## src/rtl/fetch_pkg.sv

```systemverilog
// Shared types and default geometry for the instruction fetch buffer.
package fetch_pkg;

    typedef enum logic {S_IDLE, S_FILL} t_fetch_state;

    localparam int DEF_DATA_WIDTH  = 32;
    localparam int DEF_ADDR_WIDTH  = 64;
    localparam int DEF_BLOCK_WORDS = 4;

    // Geometry of the default configuration; the module derives its own from its parameters.
    localparam int OFF_W = $clog2(DEF_BLOCK_WORDS) + 2;
    localparam int CNT_W = $clog2(DEF_BLOCK_WORDS);
    localparam int TAG_W = DEF_ADDR_WIDTH - OFF_W;

endpackage

```

## src/rtl/instr_fetch_buffer.sv

```systemverilog
// Single-line fetch buffer: combinational hit path, word-by-word refill from a
// multi-cycle instruction memory on a miss.
module instr_fetch_buffer
    import fetch_pkg::*;
#(
    parameter int DATA_WIDTH  = DEF_DATA_WIDTH,
    parameter int ADDR_WIDTH  = DEF_ADDR_WIDTH,
    parameter int BLOCK_WORDS = DEF_BLOCK_WORDS
) (
    input  logic                  i_clk,
    input  logic                  i_arst,
    input  logic                  i_pc_valid,
    input  logic [ADDR_WIDTH-1:0] i_pc,
    input  logic                  i_flush,
    output logic [DATA_WIDTH-1:0] o_instr,
    output logic                  o_instr_valid,
    output logic                  o_stall,
    output logic                  o_misaligned,
    output logic [ADDR_WIDTH-1:0] o_mem_addr,
    output logic                  o_mem_write_en,
    output logic [DATA_WIDTH-1:0] o_mem_data,
    input  logic [DATA_WIDTH-1:0] i_mem_read_data,
    input  logic                  i_mem_successful_access,
    input  logic                  i_mem_successful_read
);

    localparam int L_OFF = $clog2(BLOCK_WORDS) + 2;
    localparam int L_CNT = $clog2(BLOCK_WORDS);
    localparam int L_TAG = ADDR_WIDTH - L_OFF;
    localparam logic [L_CNT-1:0] LAST = L_CNT'(BLOCK_WORDS - 1);

    t_fetch_state                           state;
    logic [BLOCK_WORDS-1:0][DATA_WIDTH-1:0] words;
    logic [L_TAG-1:0]                       line_tag;
    logic                                   line_valid;
    logic [ADDR_WIDTH-1:0]                  base_addr;
    logic [L_CNT-1:0]                       word_cnt;

    logic [L_TAG-1:0] pc_tag;
    logic [L_CNT-1:0] sel;
    logic             idle, fill, aligned_req, tag_match, hit, miss, capture;

    assign pc_tag      = i_pc[ADDR_WIDTH-1:L_OFF];
    assign sel         = i_pc[L_OFF-1:2];
    assign idle        = (state == S_IDLE);
    assign fill        = (state == S_FILL);
    assign tag_match   = line_valid && (line_tag == pc_tag);
    assign aligned_req = idle && i_pc_valid && (i_pc[1:0] == 2'b00);

    // Flush suppresses both the hit and the start of a new fill.
    assign hit     = aligned_req && !i_flush && tag_match;
    assign miss    = aligned_req && !i_flush && !tag_match;
    assign capture = fill && i_mem_successful_access && i_mem_successful_read;

    assign o_misaligned   = idle && i_pc_valid && (i_pc[1:0] != 2'b00);
    assign o_instr_valid  = hit;
    assign o_instr        = hit ? words[sel] : '0;
    assign o_stall        = fill || miss;
    assign o_mem_write_en = 1'b0;
    assign o_mem_data     = '0;

    // The line is aligned, so the word offset is spliced in rather than added.
    assign o_mem_addr = fill ? {base_addr[ADDR_WIDTH-1:L_OFF], word_cnt, 2'b00} : base_addr;

    always_ff @(posedge i_clk or posedge i_arst) begin
        if (i_arst) begin
            state      <= S_IDLE;
            words      <= '0;
            line_tag   <= '0;
            line_valid <= 1'b0;
            base_addr  <= '0;
            word_cnt   <= '0;
        end else if (i_flush) begin
            state      <= S_IDLE;
            line_valid <= 1'b0;
            word_cnt   <= '0;
        end else begin
            case (state)
                S_IDLE: begin
                    if (miss) begin
                        base_addr  <= {pc_tag, {L_OFF{1'b0}}};
                        word_cnt   <= '0;
                        line_valid <= 1'b0;
                        state      <= S_FILL;
                    end
                end
                S_FILL: begin
                    if (capture) begin
                        words[word_cnt] <= i_mem_read_data;
                        word_cnt        <= word_cnt + L_CNT'(1);
                        if (word_cnt == LAST) begin
                            line_tag   <= base_addr[ADDR_WIDTH-1:L_OFF];
                            line_valid <= 1'b1;
                            state      <= S_IDLE;
                        end
                    end
                end
                default: state <= S_IDLE;
            endcase
        end
    end

endmodule

```

## config.mk

```make
export PLATFORM = asap7
export DESIGN_NAME = instr_fetch_buffer
export DESIGN_NICKNAME = d
export VERILOG_FILES = /design/src/rtl/fetch_pkg.sv /design/src/rtl/instr_fetch_buffer.sv
export SDC_FILE = /design/constraint.sdc
export NUM_CORES = 1
export LEC_CHECK = 0
export BUFFER_PORTS_ARGS = -buffer_cell BUFx4_ASAP7_75t_R
export CORE_UTILIZATION = 58
export CORNER = TC
export CTS_CLUSTER_DIAMETER = 30
export DETAILED_ROUTE_END_ITERATION = 8
export PLACE_DENSITY = 0.82
export SLEW_MARGIN = 0
export SYNTH_ARGS = -nofsm -noshare
export SYNTH_HDL_FRONTEND = slang
export SYNTH_SLANG_ARGS = --single-unit
```

## constraint.sdc

```tcl
# times in ps, capacitances in fF
create_clock -name i_clk -period 1120 [get_ports i_clk]
set_input_delay 224 -clock i_clk [delete_from_list [all_inputs] [get_ports i_clk]]
set_output_delay 224 -clock i_clk [all_outputs]
set_load 2 [all_outputs]
```

* Word-level counts from Yosys, hierarchy flattened
Index checks and enable logic that the tools add are counted.
Storage, ports and cells: register bits 252, bits of input ports 102, word-level logic and storage cells 61
Operators by class: add/subtract/negate cells 1, $lt $le $gt $ge 3, eq/ne operators 5, multiplexer cells 21, bitwise logic cells 2, reduce and logical (&&, ||, !) cells 20
Operator list (number):
- bitwise mux 128 bit | 1
- two-way mux 32 bit | 3
- binary-select mux 32 bit (select 2 bit) | 1
- demux 32 bit (select 2 bit) | 1
- == test 60 bit | 1
- logical AND 1 bit | 10
- != test 3 x 2 -> 1 bit (second input constant) | 3
- AND reduction 3 bit | 3
- two-way mux 1 bit | 8
- < comparator 2 x 3 -> 1 bit (second input constant) | 2
- two-way mux 2 bit | 3
- two-way mux 4 bit | 1
- one-hot mux 1 bit (2 select lines) | 2
- one-hot mux 2 bit (2 select lines) | 1
- AND reduction 4 bit | 1
- adder 2 x 1 -> 2 bit (second input constant) | 1
- == test 2 bit (second input constant) | 1
- greater-or-equal comparator 2 x 1 -> 1 bit (second input constant) | 1
- zero test 1 bit | 2
- zero test 2 bit | 1
- inverter 1 bit | 2
- AND reduction 2 bit | 1
- nonzero test 2 bit | 1
- logical OR 1 bit | 1

* Depth between registers and ports, before layout
Gate-level depths: netlist (run 1).
depth in word-level cells 8, depth in mapped cells 9

* Least setup slack after synthesis (run 1)
Ideal clock, no wire load.
path type in2out, start input port i_pc[47], end output port o_instr[0], data arrival time 508.4 ps, path slack 387.6 ps, stages on the path 8, buffers on the path 1, cells stage by stage XNOR2x1 > OR4x1 > OR5x1 > OR5x1 > OR4x1 > NOR2x1 > BUFx2 > OA21x2
On the way: longest elaborated chain between the ends 4
RTL lines:
- start, declared | line instr_fetch_buffer.sv:13 | input logic [ADDR_WIDTH-1:0] i_pc,
- == test 60 bit | line instr_fetch_buffer.sv:47 | assign tag_match = line_valid && (line_tag == pc_tag);
- logical AND 1 bit | line instr_fetch_buffer.sv:47
- logical AND 1 bit | line instr_fetch_buffer.sv:51 | assign hit = aligned_req && !i_flush && tag_match;
- two-way mux 32 bit | line instr_fetch_buffer.sv:57 | assign o_instr = hit ? words[sel] : '0;
- end, declared | line instr_fetch_buffer.sv:15 | output logic [DATA_WIDTH-1:0] o_instr,
Every way passes these cells.

* Final worst setup path (run 1)
start input port i_pc[47], end output port o_instr[13]
The elaborated chain is that of the path after synthesis.

==> run metrics, run 1 <==
final hold vios=0; CP max FO=33; Detailed Routing Iterations Pass 1=4; CTS clk-pin slew, worst paths=between 15 and 20 ps; CTS Hold Bufs=0; f_max=around 1.1 GHz; Clk Latency, worst-skew pair=105 ps; RSZ-0062 raised after global routing=false; M2 GRT Util=28.8%; M3 usage=a little under a quarter; die width=approximately 20 um; area added between synthesis and finish=20.3%; Max VDD drop=1.14 mV; DRC Markers=0; Warnings, synthesis=1; Routed WL=between 4000 and 5000 um; Vias=13,235; final net count=1,807; Fillers=roughly 1,600; startpoint types=input port; sequential share of the synthesized area=50.8%; Worst EP arrival=approximately 660 ps; # diodes=0; detailed router's first-iteration violation count=roughly 470; DIE HEIGHT=20.0 um; Critical Path RT=approximately 900 ps; M4 Use GR=under 10%; Final Wtd Congestion=0.587; GRT busiest layer=M2; first-pass GRT wire length=approximately 6300 um; CTS tree=done; Cell Rows=66; Gates resized, CTS repair=0; power per cell area=2730 nW/um2; port bufs=198; DR WL/cell=2.19 um; fraction of layout cells with a size suffix above 1=36.2%; Cell Count, Final, Fillers Out=1,855; Syn Area/Cell=around 0.15 um2; Worst Tran Pin Value=roughly 280 ps; Tot Pwr=0.000618 W; Final Max Slew Viols=0; Max-slew headroom=12.3%; Die Area=401 um2; Total GRT Usage=11.8%; clk root buf=BUFx4; largest net degree at the start of global routing=183; leakage power=188 nW; area share of and/or/nand/nor cells after synthesis=14.9%; GRT Residual Overflow=0; critical path type=in2out; Cells after Synth=1,297; Top Ports=234; CTS H-tree lvls=1; Longest Clk Path Bufs=3; Crit. End Element=primary output; cts bufs inserted=30; Post-CTS Repair Setup Buffers=0; vias in the first global route=12,123; hold path depth=2; largest family of logic cells by synthesized area=compound AO/OA/AOI/OAI gates; post-synthesis adder-cell area fraction=0%; CTS Sinks=252; Reg2Reg Depth=9; Final min period=between 800 and 900 ps; synth unique cells=28; total negative slack=0 ps; Routed Antenna Nets=0; Core Footprint=320 um2; Compound-Gate Fraction of Synth Area=25.2%; Setup violations, final=0; HPWL Detailed=2670 um; via-per-instance ratio=7.13; Yosys reg bits=252; Final Skew=11.5 ps; Final period util=78.6%; xor/xnor share of the synthesized area=~1.3%; initial core utilization=58.7%; # Max-Cap Violations=0; outcome=finished clean; Synth Cell Area=188 um2; Hold Crit Class=reg2reg; placed cells=1,801
[state kept, by name (all words and copies together), names as in the netlist]
name / cells
word_cnt: 2
base_addr: 60
fill: 1
line_valid: 1
words: 128
line_tag: 60
[cell type report]
cell class / instances / area [um2] / area share [%]
inverters: 134 / 5.90 / 2.61
tie cells: 287 / 12.6 / 5.54
flip-flops and latches: 252 / 95.5 / 42.2
well taps: 132 / 3.85 / 1.70
repair buffers: 211 / 23.0 / 10.2
multi-input cells: 789 / 77.9 / 34.4
clock buffers: 50 / 7.60 / 3.36
[cell usage in the layout, fill, tap and decap left out, types with 4 or more instances in the layout]
master       Yosys  final
DFFASRHQNx1    252    252
NOR2x1          30     30
OA211x2         66     66
AO221x1          4      4
INVx1          134    133
BUFx8            0     34
OAI22x1         10     10
NAND2x1        255    255
BUFx4            0    201
BUFx10           0      5
OR4x1           18     18
TIELOx1          1     35
TIEHIx1          1    252
AO22x1           7      7
BUFx3            2      6
OA21x2         282    282
AO21x1          86     86
XNOR2x1          4      4
BUFx24           0      4
XNOR2x2         11     11
BUFx2          117     10
[critical path, cell delays in order]
cell and delay (ps):
BUFx4 24, XNOR2x1 20, OR4x1 39, OR5x1 50
OR5x1 48, OR4x1 44, NOR2x1 114, OA21x2 49
BUFx4 26
[synthesized netlist by cell type (all sizes together)]
cell type  number  area, um2
AND2            1     0.0875
AND3            3      0.262
AND4            1      0.102
AO21           87       7.63
AO22            7      0.919
AO221           4      0.583
AOI21           2      0.233
AOI211          1      0.175
BUF           120       8.82
DFFASRHQN     252       95.5
INV           134       5.86
NAND2         255       22.3
NAND3           1      0.160
NOR2           30       2.62
OA21          282       28.8
OA211          66       7.70
OAI22          10       1.46
OR2             1     0.0875
OR3             2      0.175
OR4            18       1.84
OR5             3      0.350
TIEHI           1     0.0437
TIELO           1     0.0437
XNOR2          15       2.46
[through the flow]
stage                     util [%]  hold slack (ps)  worst slack [ps]  cell area, um2
after floorplan                  -             68.9               201             201
after global placement        67.7             70.2               254             217
after detailed placement      67.7             70.2               244             217
after CTS                     70.1             67.1               244             225
after global routing          70.7             69.4               227             226
final                         70.7             68.1               240             226
[final timing paths]
| kind | start | to | slack [ps] |
|---|---|---|---|
| worst max-delay path | i_pc[47] | o_instr[13] | 240 |
| worst min-delay path | base_addr[7]$_DFFE_PP0P_ | line_tag[3]$_DFFE_PP0P_ | 68 |
| worst max register to register | line_tag[43]$_DFFE_PP0P_ | base_addr[59]$_DFFE_PP0P_ | 564 |
| worst min register to register | base_addr[7]$_DFFE_PP0P_ | line_tag[3]$_DFFE_PP0P_ | 68 |
| max in group asynchronous | i_arst | words[96]$_DFFE_PP0P_ | 724 |
| min in group asynchronous | i_arst | fill$_DFF_PP0_ | 138 |
[cell families (layout without fill, tap and decap cells)]
family	Yosys count	count (layout)
AO/OA/AOI/OAI	459	459
AND/OR/NAND/NOR	315	315
buffers and inverters	254	395
flip-flops	252	252
XOR/XNOR	15	15
other	2	287
[metal layers]
layer	vias up	wire length (um)
M1	4777	-
M2	7248	1340
M3	1025	1960
M4	181	579
M5	2	176
M6	2	0
M7	-	0
[power by group]
| part | leakage, nW | internal, W | switching, W | total, W |
|---|---|---|---|---|
| Sequential | 50.5 | 0.000258 | 0.00000780 | 0.000266 |
| Clock | 10.1 | 0.000126 | 0.0000918 | 0.000218 |
| Combinational | 127 | 0.0000691 | 0.0000652 | 0.000134 |
| Total | 188 | 0.000453 | 0.000165 | 0.000618 |
Power figures use the tool's default switching activity.
==> inputs of run 2 (changes only) <==
ABC_AREA = 1   (was default)
clock period = 810 ps   (was 1120 ps; I/O delays follow)
==> run metrics, run 2 <==
Final Skew=7.15 ps (-4.35 ps); final core utilization=70.5% (-0.20 points); FF-to-FF End=base_addr[36]$_DFFE_PP0P_; Longest Clk Path Bufs=3 (unchanged); fraction of layout cells with a size suffix above 1=23.0% (-13 points); WP depth=12 (+3); RSZ-0062 raised after global routing=false; slowest cell delay on critical path=47 ps (-66 ps); Worst Tran Pin Value=388 ps (+108 ps); initial core utilization=58.9% (+0.15 points); Detailed Routing Iterations Pass 1=4 (unchanged); Async SR Flop Fraction=100% (unchanged); CTS Hold Bufs=0 (unchanged); startpoint types=input port; R2R Path Start=line_tag[58]$_DFFE_PP0P_; DR WL/cell=2.01 um (-8.0%); CP max FO=33 (unchanged); port bufs=198 (unchanged); Max-slew headroom=-21.3% (-34 points); most common cell in the synthesized netlist=NOR2x1; DIE HEIGHT=20.1 um (+0.25%); wl on M2=1300 um (-3.4%); total negative slack=0 ps (unchanged); Cells after Synth=1,310 (+1.0%); top cell type's share of synthesized area=50.5% (-0.28 points); Worst EP arrival=441 ps (-215 ps); Die Area=403 um2 (+0.50%); crit-path most repeated cell=NOR2x1; leakage power=171 nW (-8.9%); most common cell after layout, fill and taps aside=NOR2x1; Fillers=1,676 (+1.7%); final hold vios=0 (unchanged); first-pass GRT wire length=6050 um (-3.8%); largest register by flop count=words; reg2reg setup slack=386 ps (-178 ps); Cell Count, Final, Fillers Out=1,879 (+1.3%); Largest register FFs=128 (unchanged); synth unique cells=25 (-11%); Routed Antenna Nets=0 (unchanged); Post-CTS Repair Setup Buffers=0 (unchanged); Core Footprint=321 um2 (+0.30%); Final min period=~600 ps; Setup violations, final=0 (unchanged); Crit. End Element=primary output; Syn Area/Cell=0.144 um2 (-0.45%); Clk Latency, worst-skew pair=101 ps (-4 ps); Final Wtd Congestion=0.564 (-3.9%); sequential share of the synthesized area=50.5% (-0.28 points); DRC Markers=0 (unchanged); power per cell area=3850 nW/um2 (+41%); footprint of the multi-input gates=81.6 um2 (+4.8%); Area contributors post-synth=DFFASRHQNx1, NOR2x1, AO21x1; Final Max Slew Viols=97 (+97); area added between synthesis and finish=19.6%; Top Ports=234 (unchanged); Routed WL=3780 um (-6.8%); Yosys reg bits=252 (unchanged); # Max-Cap Violations=0 (unchanged); Hold Crit Class=reg2reg; outcome=complete, but fails checks; critical path's top delay family=simple AND/OR/NAND/NOR gates; Synth Cell Area=189 um2 (+0.55%); Worst Hold End=line_valid$_DFFE_PP0P_; largest area contributor in the netlist=DFFASRHQNx1; # diodes=0 (unchanged); die width=20.1 um (+0.25%); Max VDD drop=1.23 mV (+8.4%); routed wl M4=486 um (-16%); Gates resized, CTS repair=0 (unchanged); failing checks=max-slew violations; hold path depth=1 (-1); largest net degree at the start of global routing=133 (-27%); routed length on M3=1830 um (-6.8%); CTS clk-pin slew, worst paths=16 ps (about the same); Fin Hold WS=57.3 ps (-10.7 ps); Total GRT Usage=11.3% (-0.53 points); critical path type=in2out; Warnings, synthesis=1 (unchanged); CTS Sinks=252 (unchanged); top cells by count, synth=NOR2x1, AO21x1, DFFASRHQNx1, NAND2x1; vias in the first global route=11,980 (-1.2%); largest registers=words x128, base_addr x60, line_tag x60; CP bufs+invs=3 (+1); HP Start=line_valid$_DFFE_PP0P_; most frequent cells in the layout=NOR2x1, AO21x1, DFFASRHQNx1, TIEHIx1, BUFx4; Most used DFF post-synth=DFFASRHQNx1; critical-path cell list=BUFx4, NOR2x1, NOR2x1, NAND2x1, NOR2x1, NAND2x1, NOR2x1, NAND2x1, NOR3x1, BUFx3, OA21x2, BUFx4; Reg2Reg Depth=11 (+2); CTS H-tree lvls=1 (unchanged); register area=95.5 um2 (unchanged); clk root buf=BUFx4; placed cells=1,826 (+1.4%); CTS tree=done; cts bufs inserted=29 (-3.3%); Final period util=74.5%; CP max-delay cell=BUFx3; Critical Path RT=648 ps (-248 ps); Vias=12,833 (-3.0%); f_max=1.66 GHz; final net count=1,828 (+1.2%); Cell Rows=66 (unchanged); HPWL Detailed=2580 um (-3.2%); via-per-instance ratio=6.83 (-4.3%); detailed router's first-iteration violation count=328 (-30%); GRT Residual Overflow=0 (unchanged)
[run 2: worst max path at each step]
stage / start / end / slack, ps
6_report: i_pc[57] / o_instr[7] / 207
5_1_grt: line_tag[58]$_DFFE_PP0P_ / o_instr[0] / 191
4_1_cts: i_pc[63] / o_instr[7] / 204
3_5_place_dp: i_pc[57] / o_instr[7] / 204
3_3_place_gp: i_pc[57] / o_instr[11] / 210
2_1_floorplan: i_pc[33] / o_instr[10] / 296
[run 2: layout make-up]
type	count	area share, %
clock buffer	52	3.32
inverter	74	1.47
multi-input combinational	870	36.1
sequential	252	42.2
tap	132	1.70
tie	287	5.54
timing repair buffer	212	9.72
[run 2: per-stage QoR]
stage	instance area [um2]	worst slack, ps	power (W)
final	226	207	0.000872
after global routing	226	191	0.000898
after CTS	226	204	0.000874
after detailed placement	218	204	0.000583
after global placement	218	210	0.000581
after floorplan	202	296	0.000524
[run 2: metal layers]
metal  global-route usage [%]  vias to the layer above  part of all wire (%)
M5                       3.21                        0                   4.5
M3                       22.4                      943                    48
M6                          0                        0                     0
M7                          0                        -                     0
M4                       3.43                      172                    13
M1                          -                     4760                     -
M2                       26.8                     6958                    34
[run 2: report_power, final]
group | switching [W] | internal (W)
registers | 0.0000239 | 0.000369
clock network | 0.000125 | 0.000170
logic | 0.0000910 | 0.0000931
total | 0.000240 | 0.000632
[run 2: cells by family after synthesis]
group | synth area share (%)
compound gates | 22.2
simple gates | 20.0
flops | 50.5
buf+inv | 6.34
xor+xnor | 1.02
other cells | 0.0462
==> inputs of run 3 (changes only) <==
clock period = 600 ps   (was 810 ps; I/O delays follow)
==> run metrics, run 3 (same netlist as run 2, synthesis figures left out) <==
CTS Sinks=252 (unchanged); failing checks=max-slew violations; DRC Markers=0 (unchanged); port bufs=198 (unchanged); leakage power=173 nW (+1.1%); placed instance area=219 um2 (+0.29%); CTS Hold Bufs=0 (unchanged); most frequent cells in the layout=NOR2x1, AO21x1, DFFASRHQNx1, TIEHIx1, BUFx4; critical-path cell list=NOR2x1, NOR2x1, NAND2x1, NOR2x1, NAND2x1, NOR2x1, NAND2x1, NOR3x1, BUFx6f, OA21x2, BUFx4; CP max FO=26 (-21%); critical path's top delay family=simple AND/OR/NAND/NOR gates; Fin Hold WS=33.5 ps (-23.8 ps); initial core utilization=58.9% (unchanged); DIE HEIGHT=20.1 um (unchanged); crit-path most repeated cell=NOR2x1; M3 usage=22.6% (+0.20 points); Setup violations, final=0 (unchanged); final hold vios=0 (unchanged); Gates resized, CTS repair=0 (unchanged); largest registers=words x128, base_addr x60, line_tag x60; Hold Crit Class=in2async; Post-CTS Repair Setup Buffers=0 (unchanged); FF-to-FF End=base_addr[36]$_DFFE_PP0P_; total negative slack=0 ps (unchanged); clk root buf=BUFx4; largest register by flop count=words; DR WL/cell=2.01 um (about the same); via-per-instance ratio=6.78 (-0.66%); cts bufs inserted=30 (+3.4%); RSZ-0062 raised after global routing=false; GRT busiest layer=M2; f_max=1.76 GHz; WP depth=11 (-1); Final Wtd Congestion=0.568 (+0.67%); Cell Count, Final, Fillers Out=1,885 (+0.32%); Detailed Routing Iterations Pass 1=4 (unchanged); Worst Tran Pin Value=324 ps (-63.9 ps); Final Skew=7.93 ps (+0.788 ps); reg2reg setup slack=180 ps (-206 ps); Worst EP arrival=447 ps (+6 ps); Core Footprint=321 um2 (unchanged); Max-slew headroom=-1.33% (+20 points); critical path type=reg2out; Final period util=94.5%; power per cell area=5290 nW/um2 (+37%); CP bufs+invs=2 (-1); largest net degree at the start of global routing=141 (+6.0%); detailed router's first-iteration violation count=237 (-28%); CP max-delay cell=DFFASRHQNx1; CTS tree=done; Max VDD drop=1.83 mV (+48%); vias in the first global route=12,075 (+0.79%); CTS clk-pin slew, worst paths=16 ps (about the same); Total GRT Usage=11.3% (+0.021 points); Final min period=around 570 ps; CP endpoint=o_instr[2]; area added between synthesis and finish=20.3%; HPWL Detailed=2570 um (-0.62%); slowest cell delay on critical path=73 ps (+26 ps); Routed WL=3790 um (+0.29%); Longest Clk Path Bufs=3 (unchanged); R2R Path Start=line_tag[54]$_DFFE_PP0P_; Final Max Slew Viols=16 (-84%); Vias=12,789 (-0.34%); Cell Rows=66 (unchanged); most common cell after layout, fill and taps aside=NOR2x1; final net count=1,831 (+0.16%); Reg2Reg Depth=11 (unchanged); startpoint types=flip-flop; Routed Antenna Nets=0 (unchanged); # Max-Cap Violations=0 (unchanged); Largest register FFs=128 (unchanged); Die Area=403 um2 (unchanged); Top Ports=234 (unchanged); outcome=complete, but fails checks; worst setup path start=line_tag[25]$_DFFE_PP0P_; first-pass GRT wire length=6090 um (+0.66%); placed cells=1,828 (+0.11%); M2 GRT Util=27.0% (+0.23 points); GRT Residual Overflow=0 (unchanged); Clk Latency, worst-skew pair=103 ps (+2 ps); CTS H-tree lvls=1 (unchanged); M4 Use GR=3.52% (+0.087 points); Critical Path RT=480 ps (-168 ps); Crit. End Element=primary output; fin area=228 um2 (+0.57%); fraction of layout cells with a size suffix above 1=23.3% (+0.26 points); # diodes=0 (unchanged); die width=20.1 um (unchanged)
-- run 3: through the flow --
stage,setup WS [ps],utilization (%),total power (W)
detailed placement,70.7,68.2,0.000788
CTS,29.9,70.7,0.00121
floorplan,141,-,0.000708
global placement,75.0,68.2,0.000785
global route,11.3,70.9,0.00124
finish,32.8,70.9,0.00120
-- run 3: layout make-up --
cell class,instances,area [um2]
flip-flops and latches,252,95.5
fillers,1672,93.7
multi-input cells,870,81.6
repair buffers,214,22.7
tie cells,287,12.6
clock buffers,54,8.02
well taps,132,3.85
inverters,74,3.32
clock inverters,2,0.146
-- run 3: power by group --
part	switching, W	internal (W)	leakage [nW]
Combinational	0.000123	0.000127	112
Sequential	0.0000324	0.000497	50.6
Clock	0.000176	0.000249	10.7
Total	0.000331	0.000873	173
-- run 3: metal layers --
| metal | part of all wire (%) | vias up | routed length [um] |
|---|---|---|---|
| M1 | - | 4769 | - |
| M2 | 34 | 6880 | 1310 |
| M3 | 48 | 963 | 1830 |
| M4 | 13 | 175 | 498 |
| M5 | 4.0 | 2 | 152 |
| M6 | 0 | 0 | 0 |
| M7 | 0 | - | 0 |
-- run 3: how the worst min path moves through the flow --
stage / to / from
floorplan: line_valid$_DFFE_PP0P_ / line_valid$_DFFE_PP0P_
global placement: line_valid$_DFFE_PP0P_ / line_valid$_DFFE_PP0P_
detailed placement: line_valid$_DFFE_PP0P_ / line_valid$_DFFE_PP0P_
CTS: words[56]$_DFFE_PP0P_ / i_mem_read_data[24]
global route: words[34]$_DFFE_PP0P_ / i_arst
finish: words[34]$_DFFE_PP0P_ / i_arst
-- run 3: worst register-to-register path: cells and delay by family (launching register included) --
kind	cells	stage delay [ps]
and+or+nand+nor	8	212
DFF	1	74
AOI/OAI and AO/OA	2	66
buffers and inverters	1	47
